[src/rtl/sound_arbiter.sv]
// Round-robin arbiter that lets several requesters share one sound_controller.
// A granted code is played for TONE_CYCLES clocks, then GAP_CYCLES clocks of forced mute follow.
module sound_arbiter #(
  parameter int N_REQ       = 4,
  parameter int TONE_CYCLES = 1200000,
  parameter int GAP_CYCLES  = 120000,
  parameter int CNT_W       = 24
) (
  input  logic               clk,
  input  logic               clr,
  input  logic [N_REQ-1:0]   req,
  input  logic [2*N_REQ-1:0] req_code,
  output logic [1:0]         code_sound,
  output logic               mute,
  output logic [N_REQ-1:0]   grant,
  output logic               busy,
  output logic [N_REQ-1:0]   pending
);

  localparam int IDX_W = (N_REQ > 1) ? $clog2(N_REQ) : 1;

  typedef enum logic [1:0] {
    IDLE = 2'b00,
    PLAY = 2'b01,
    GAP  = 2'b10
  } state_t;

  state_t             state_r;
  logic [N_REQ-1:0]   pending_r;
  logic [1:0]         codes_r [N_REQ];
  logic [IDX_W-1:0]   last_r;
  logic [CNT_W-1:0]   cnt_r;
  logic [1:0]         code_sound_r;
  logic               mute_r;
  logic [N_REQ-1:0]   grant_r;
  logic               busy_r;

  logic [IDX_W-1:0]   win_s;
  logic               win_valid_s;
  logic [N_REQ-1:0]   pend_next_s;

  // Pick the first pending requester after the last winner, wrapping around.
  always_comb begin
    win_s       = '0;
    win_valid_s = 1'b0;
    for (int k = 1; k <= N_REQ; k++) begin
      logic [IDX_W-1:0] idx_v;
      idx_v = IDX_W'((int'(last_r) + k) % N_REQ);
      if (!win_valid_s && pending_r[idx_v]) begin
        win_valid_s = 1'b1;
        win_s       = idx_v;
      end else begin
        win_valid_s = win_valid_s;
      end
    end
  end

  // Next pending set: the grant clears the winner, but a new pulse in the same cycle re-queues it.
  always_comb begin
    pend_next_s = pending_r;
    if (state_r == IDLE && win_valid_s) begin
      pend_next_s[win_s] = 1'b0;
    end else begin
      pend_next_s = pending_r;
    end
    pend_next_s = pend_next_s | req;
  end

  // Request latch, arbitration FSM and registered outputs.
  always_ff @(posedge clk) begin
    if (clr) begin
      state_r      <= IDLE;
      pending_r    <= '0;
      for (int i = 0; i < N_REQ; i++) codes_r[i] <= 2'b00;
      last_r       <= IDX_W'(N_REQ - 1);
      cnt_r        <= '0;
      code_sound_r <= 2'b00;
      mute_r       <= 1'b1;
      grant_r      <= '0;
      busy_r       <= 1'b0;
    end else begin
      pending_r <= pend_next_s;
      for (int i = 0; i < N_REQ; i++) begin
        if (req[i]) codes_r[i] <= req_code[2*i +: 2];
      end
      grant_r <= '0;
      case (state_r)
        IDLE: begin
          if (win_valid_s) begin
            state_r      <= PLAY;
            code_sound_r <= codes_r[win_s];
            mute_r       <= 1'b0;
            grant_r      <= N_REQ'(1'b1) << win_s;
            busy_r       <= 1'b1;
            last_r       <= win_s;
            cnt_r        <= CNT_W'(TONE_CYCLES - 1);
          end else begin
            mute_r <= 1'b1;
            busy_r <= 1'b0;
          end
        end
        PLAY: begin
          if (cnt_r == '0) begin
            mute_r       <= 1'b1;
            code_sound_r <= 2'b00;
            if (GAP_CYCLES > 0) begin
              state_r <= GAP;
              cnt_r   <= CNT_W'(GAP_CYCLES - 1);
            end else begin
              state_r <= IDLE;
              busy_r  <= 1'b0;
            end
          end else begin
            cnt_r <= cnt_r - CNT_W'(1'b1);
          end
        end
        GAP: begin
          if (cnt_r == '0) begin
            state_r <= IDLE;
            busy_r  <= 1'b0;
          end else begin
            cnt_r <= cnt_r - CNT_W'(1'b1);
          end
        end
        default: begin
          state_r      <= IDLE;
          mute_r       <= 1'b1;
          busy_r       <= 1'b0;
          code_sound_r <= 2'b00;
          cnt_r        <= '0;
        end
      endcase
    end
  end

  assign code_sound = code_sound_r;
  assign mute       = mute_r;
  assign grant      = grant_r;
  assign busy       = busy_r;
  assign pending    = pending_r;

endmodule

[config.mk]
export PLATFORM = ihp-sg13g2
export DESIGN_NAME = sound_arbiter
export DESIGN_NICKNAME = d
export VERILOG_FILES = /design/src/rtl/sound_arbiter.sv
export SDC_FILE = /design/constraint.sdc
export NUM_CORES = 1
export LEC_CHECK = 0
export ABC_AREA = 1
export BUFFER_PORTS_ARGS = -buffer_cell sg13g2_buf_4
export CORE_MARGIN = 20
export CORE_UTILIZATION = 45
export CTS_BUF_LIST = sg13g2_buf_8
export CTS_CLUSTER_DIAMETER = 80
export DETAILED_ROUTE_END_ITERATION = 10
export SLEW_MARGIN = 20
export SYNTH_ARGS = -nofsm -noshare
export SYNTH_HDL_FRONTEND = slang
export SYNTH_SLANG_ARGS = --single-unit
[constraint.sdc]
create_clock -name clk -period 1.85 [get_ports clk]
set_input_delay 0.2775 -clock clk [delete_from_list [all_inputs] [get_ports clk]]
set_output_delay 0.2775 -clock clk [all_outputs]
set_load 0.01 [all_outputs]
==> impl_metrics.py, run 1 <==
metrics = {
    "drt": {
        "wl_um": 8610,
        "drt-pass1-iter-count": 4,
        "routedWlPerCell_um": 18.6,
        "via_per_inst": 5.23,
        "vias": 2427,
        "drt_iter0_markers": 129,
        "wl_metal3_um": 3920,
        "ant_nets": 0,
        "drc": 0,
        "wl_metal4_um": 158,
        "wl_metal2_um": 4540,
    },
    "synth": {
        "yosysTopAreaCellShare": 0.474,
        "ys_ff_latch": 48,
        "synth_top_cell_by_area": "dfrbpq_1",
        "synth_area_per_cell_um2": 13.5,
        "seq_area_frac_synth": 0.474,
        "syn-cell-area_um2": 4960,
        "synthTopCellsByArea": "dfrbpq_1 47%, nand2_1 7.8%, nor2_1 7.8%, o21ai_1 6.2%, a21oi_1 6.0%",
        "syn_inst": 366,
        "yosysWarningCount": 1,
        "ys_types": 23,
    },
    "global_route": {
        "grt_pass1_vias": 2500,
        "grt-ovfl-total": 0,
        "grt_max_degree": 9,
        "antenna_found_initial": 0,
        "grt_pass1_wl_um": 14500,
        "grt_usage": 0.0599,
    },
    "floorplan": {
        "fp-row-count": 27,
        "num_io_pins": 26,
        "dieArea_um2": 21000,
        "tap_cells": 0,
        "fp.coreArea_um2": 10700,
        "die_x_um": 145,
        "die_y_um": 145,
        "initial_core_util": 0.464,
    },
    "layout": {
        "final_cells": 464,
        "finalNetCount": 480,
        "drive_gt1_frac": 0.0991,
        "syn_to_final_growth_pct": 20.3,
        "fillCellCount": 632,
        "diodes": 0,
    },
    "clock_network": {
        "numClockSinks": 48,
        "root_buffer": "buf_8",
        "clock_latency_ns": 0.17,
        "clk_pin_slew_ns": 0.03,
        "cts_buffer_depth": 2,
        "h-tree-depth": 3,
        "cts_tree": "built",
        "postCtsHoldBufs": 0,
        "numCtsBuffers": 9,
    },
    "timing": {
        "fmax_mhz": 604,
        "fin_setup_tns_ns": 0,
        "setup_viol": 0,
        "period_needed_ns": 1.66,
        "drv_fanout": 0,
        "holdWs_ns": 0.266,
        "slew_violations": 0,
        "finalCritPeriodShare": 0.896,
        "rsz0062_at_grt": "false",
        "worst_pin_slew_ns": 0.310,
        "skew_ns": 0.00245,
        "relSlewSlack": 0.876,
        "hold_viol": 0,
    },
    "critical_path": {
        "crit_arrival_ns": 1.68,
        "cp_max_fo": 8,
        "critPathKind": "reg -> reg",
        "slowest_delay_ns": 0.20,
        "cp.depth": 10,
        "path_buf_inv": 1,
        "slowest_stage": "dfrbpq_1",
        "worst_r2r_path_depth": 10,
        "critPathCaptureType": "flip-flop",
        "cp_top_family": "simple AND/OR/NAND/NOR gates",
        "cp_data_required_time_ns": 1.87,
        "worstSetupStartpointType": "flip-flop",
        "crit_chain": "nor2_2, nand2_2, nor2_2, nand4_1, nor3_2, nand4_1, nand2_2, buf_2, a21oi_1, nor3_1",
    },
    "place": {
        "dp.cells": 452,
        "gp_congestion": 0.501,
        "dp_hpwl_um": 6780,
        "portBuffers": 25,
    },
    "job": {
        "max_cap_viol_count": 0,
    },
    "pwr": {
        "powerDensity_nw_per_um2": 664,
        "ir_drop_mv": 6.53,
        "power.leakage_nw": 318,
    },
    "worst_hold_path": {
        "hold_depth": 2,
        "hold_class": "in -> reg",
    },
    "outcome": {
        "status": "finished, final reports clean",
    },
}
per-stage QoR:
step	worst slack [ns]	cell area [um2]	utilization	power, mW
floorplan	0.249	5300	-	2.90
global placement	0.147	5730	0.537	3.33
detailed placement	0.128	5730	0.537	3.35
CTS	0.111	5940	0.557	3.98
global route	0.00408	5970	0.559	4.23
finish	0.193	5970	0.559	3.96
final cells by class:
| type | count | area, um2 | share of cell area |
|---|---|---|---|
| Tie cell | 48 | 348 | 0.0584 |
| Clock buffer | 9 | 212 | 0.0356 |
| Inverter | 55 | 308 | 0.0517 |
| Sequential cell | 48 | 2350 | 0.394 |
| Multi-Input combinational cell | 254 | 2200 | 0.369 |
| Timing Repair Buffer | 50 | 546 | 0.0915 |
routing by layer:
metal / up-vias / share of wire / global-route usage
Metal2: 1033 / 0.53 / 0.147
Metal5: - / 0 / 0
Metal3: 30 / 0.45 / 0.0984
Metal1: 1364 / - / -
Metal4: 0 / 0.018 / 0
Yosys cell counts (all sizes together):
master,number
nand3b,1
o21ai,34
dfrbpq,48
buf,8
xor2,1
nor3,18
nand4,6
nor2b,17
inv,55
tiehi,1
nand2b,4
xnor2,6
nand2,56
nor2,55
a21oi,33
a221oi,1
nand3,22
power by group:
part | internal, mW | switching, mW | total, mW
registers | 1.79 | 0.140 | 1.93
logic | 0.524 | 0.897 | 1.42
clock network | 0.357 | 0.251 | 0.608
total | 2.68 | 1.29 | 3.96
layout by cell type (no fill, tap or decap), types with 2 or more instances in the layout:
cell | netlist | final
nor2_1 | 53 | 53
nand2_1 | 53 | 53
inv_1 | 52 | 52
dfrbpq_1 | 48 | 48
tiehi | 1 | 48
o21ai_1 | 34 | 34
a21oi_1 | 33 | 33
buf_4 | 0 | 25
buf_1 | 6 | 24
nand3_1 | 22 | 22
nor2b_1 | 17 | 17
nor3_1 | 15 | 15
buf_8 | 2 | 9
nand4_1 | 6 | 6
xnor2_1 | 6 | 6
nand2b_1 | 4 | 4
nand2_2 | 3 | 3
nor3_2 | 3 | 3
nor2_2 | 2 | 2
inv_2 | 2 | 2
worst paths after layout:
path	from	endpoint	slack, ns
max	cnt_r[0]	cnt_r[23]	0.19
min	clr	state_r[1]	0.27
max reg2reg	cnt_r[0]	cnt_r[23]	0.19
min reg2reg	codes_r[2][1]	codes_r[2][1]	0.30
cell families after synthesis:
| group | synth area share |
|---|---|
| DFF | 0.474 |
| AOI/OAI and AO/OA | 0.126 |
| other | 0.00146 |
| xor gates and xnor gates | 0.0205 |
| and+or+nand+nor | 0.298 |
| buffers and inverters | 0.0805 |
what timing repair did:
item,4_1_cts,5_1_grt
setup endpoints to repair,0,12
resized for setup,0,1
setup buffers,0,3
state kept, by name, summed over array words and instances (netlist names), 2 cells and up:
signal,flops
cnt_r,24
code_sound,2
codes_r,8
grant,4
last_r,2
pending,4
state_r,2
Note: power is estimated with default switching activity, not from simulation.
==> run 2: changes to the inputs <==
--- a/config.mk
+++ b/config.mk
@@ -7,12 +7,11 @@
 export LEC_CHECK = 0
 export ABC_AREA = 1
 export BUFFER_PORTS_ARGS = -buffer_cell sg13g2_buf_4
-export CORE_MARGIN = 20
+export CORE_MARGIN = 30
 export CORE_UTILIZATION = 45
 export CTS_BUF_LIST = sg13g2_buf_8
 export CTS_CLUSTER_DIAMETER = 80
 export DETAILED_ROUTE_END_ITERATION = 10
-export SLEW_MARGIN = 20
 export SYNTH_ARGS = -nofsm -noshare
 export SYNTH_HDL_FRONTEND = slang
 export SYNTH_SLANG_ARGS = --single-unit
==> run 2 against run 1 <==
  * Clock skew up 0.0010 ns
  * Critical path type unchanged
  * Utilization rose by 0.068 points
  * Critical endpoint is now code_sound[0]
  * Power fell by 0.93%
  * Register-to-register slack better by 0.04 ns
  * Global-route usage down 1.4 points
  * Fmax up 2.3%
  * Hold slack better by 0.0062 ns
  * Cell area up 0.12%
  * Critical path depth grew 5
  * Count of clock-buffer cells in the layout did not move
==> impl_metrics.py, run 2 (synthesis gave the netlist of run 1 again) <==
metrics = {
    "outcome": {
        "status": "finished, final reports clean",
    },
    "drt": {
        "drt_iter0_markers": 120,
        "wl_um": 8580,
        "routedWlPerCell_um": 18.4,
        "ant_nets": 0,
        "via_per_inst": 5.27,
        "vias": 2450,
        "drt-pass1-iter-count": 4,
        "drc": 0,
    },
    "critical_path": {
        "worstSetupStartpointType": "flip-flop",
        "worst_r2r_path_depth": 15,
        "critPathKind": "reg -> reg",
        "cp_top_family": "simple AND/OR/NAND/NOR gates",
        "path_buf_inv": 2,
        "crit_start": "last_r[0]",
        "critPathCaptureType": "flip-flop",
        "slowest_delay_ns": 0.24,
        "crit_chain": "buf_1, nand2_1, o21ai_1, nand2b_1, nand2_1, nor2_1, nand2_1, nand3_1, inv_1, nand2_1, nor2b_1, nor2_1, nand2_1, nand2_1, nand2_1",
        "cp_max_fo": 7,
        "endpoint": "code_sound[0]",
        "cp_common_cell": "nand2_1",
        "cp_data_required_time_ns": 1.90,
        "slowest_stage": "dfrbpq_1",
        "r2r_slack_ns": 0.23,
        "cp.depth": 15,
        "r2r_end": "code_sound[0]",
        "crit_arrival_ns": 1.67,
        "worstReg2RegStart": "last_r[0]",
    },
    "timing": {
        "slew_violations": 0,
        "worst_pin_slew_ns": 0.301,
        "drv_fanout": 0,
        "skew_ns": 0.00347,
        "relSlewSlack": 0.880,
        "fin_setup_tns_ns": 0,
        "setup_viol": 0,
        "period_needed_ns": 1.62,
        "holdWs_ns": 0.272,
        "fmax_mhz": 617,
        "finalCritPeriodShare": 0.876,
        "hold_viol": 0,
        "rsz0062_at_grt": "false",
    },
    "global_route": {
        "antenna_found_initial": 0,
        "grt_max_degree": 9,
        "grt_usage": 0.0454,
        "grt_pass1_vias": 2525,
        "grt_pass1_wl_um": 14200,
        "grt-ovfl-total": 0,
    },
    "job": {
        "max_cap_viol_count": 0,
    },
    "pwr": {
        "powerDensity_nw_per_um2": 657,
        "p_seq_frac": 0.492,
        "combPwrFrac": 0.354,
        "p_sw_frac": 0.320,
        "p_sw_mw": 1.26,
        "ir_drop_mv": 5.19,
        "p_int_mw": 2.67,
        "power.leakage_nw": 317,
        "clkPwrFrac": 0.153,
    },
    "layout": {
        "largest_register": "cnt_r",
        "drive_gt1_frac": 0.0989,
        "largest_reg_flops": 24,
        "layout_common_cells": "53 x nor2_1, 53 x nand2_1, 52 x inv_1",
        "diodes": 0,
        "top_regs": "cnt_r (24), codes_r (8)",
        "finalNetCount": 481,
        "syn_to_final_growth_pct": 20.5,
    },
    "clock_network": {
        "clock_latency_ns": 0.17,
        "h-tree-depth": 3,
        "numCtsBuffers": 9,
        "cts_tree": "built",
        "root_buffer": "buf_8",
        "cts_buffer_depth": 2,
        "cts_setup_buffers": 0,
        "clk_pin_slew_ns": 0.03,
        "numClockSinks": 48,
    },
    "floorplan": {
        "fp.coreArea_um2": 10700,
        "num_io_pins": 26,
        "initial_core_util": 0.464,
        "tap_cells": 0,
        "dieArea_um2": 27200,
        "die_x_um": 165,
        "fp-row-count": 27,
        "die_y_um": 165,
    },
    "worst_hold_path": {
        "hold_class": "in -> reg",
    },
    "place": {
        "portBuffers": 25,
        "gp_congestion": 0.491,
        "dp_hpwl_um": 6950,
    },
}
==> run 2: how the worst min path moves through the flow <==
stage,startpoint,end,slack (ns),cells past startpoint
after floorplan,cnt_r[16],cnt_r[16],0.27,2
after global placement,codes_r[2][1],codes_r[2][1],0.29,2
after detailed placement,codes_r[1][0],codes_r[1][0],0.29,2
after CTS,clr,pending[1],0.26,2
after global routing,clr,pending[1],0.26,2
final,clr,pending[1],0.27,2
==> run 2: stage by stage <==
| stage | utilization | setup WS [ns] | instance area [um2] | instances | total power, mW |
|---|---|---|---|---|---|
| finish | 0.559 | 0.230 | 5970 | 465 | 3.93 |
| global route | 0.559 | 0.0294 | 5970 | 465 | 4.20 |
| CTS | 0.559 | 0.192 | 5970 | 465 | 3.96 |
| detailed placement | 0.539 | 0.210 | 5760 | 456 | 3.34 |
| global placement | 0.539 | 0.220 | 5760 | 456 | 3.33 |
| floorplan | - | 0.249 | 5300 | 413 | 2.90 |
==> run 2: metal layers <==
layer / routed length (um) / track usage / part of all wire
Metal2: 4590 / 0.111 / 0.54
Metal4: 165 / 0 / 0.019
Metal3: 3820 / 0.0745 / 0.45
Metal5: 0 / 0 / 0
==> run 2: what timing repair did <==
action | 4_1_cts | 5_1_grt
endpoints found under the setup margin | 0 | 2
hold buffers | 0 | 0
hold endpoints to repair | 0 | 0
resized for setup | 0 | 1
==> run 2: power by group through the flow <==
stage | clock network [mW] | logic [mW] | registers, mW
detailed placement | 0 | 1.39 | 1.95
CTS | 0.619 | 1.40 | 1.94
finish | 0.602 | 1.39 | 1.93
floorplan | 0 | 0.983 | 1.92
global placement | 0 | 1.38 | 1.95
global route | 0.654 | 1.58 | 1.96
==> run 2: area by class of cell <==
class | count | area [um2]
inverter | 55 | 308
clock buffer | 9 | 212
multi-input combinational | 254 | 2200
sequential | 48 | 2350
fill | 630 | 4700
timing repair buffer | 51 | 553
tie | 48 | 348
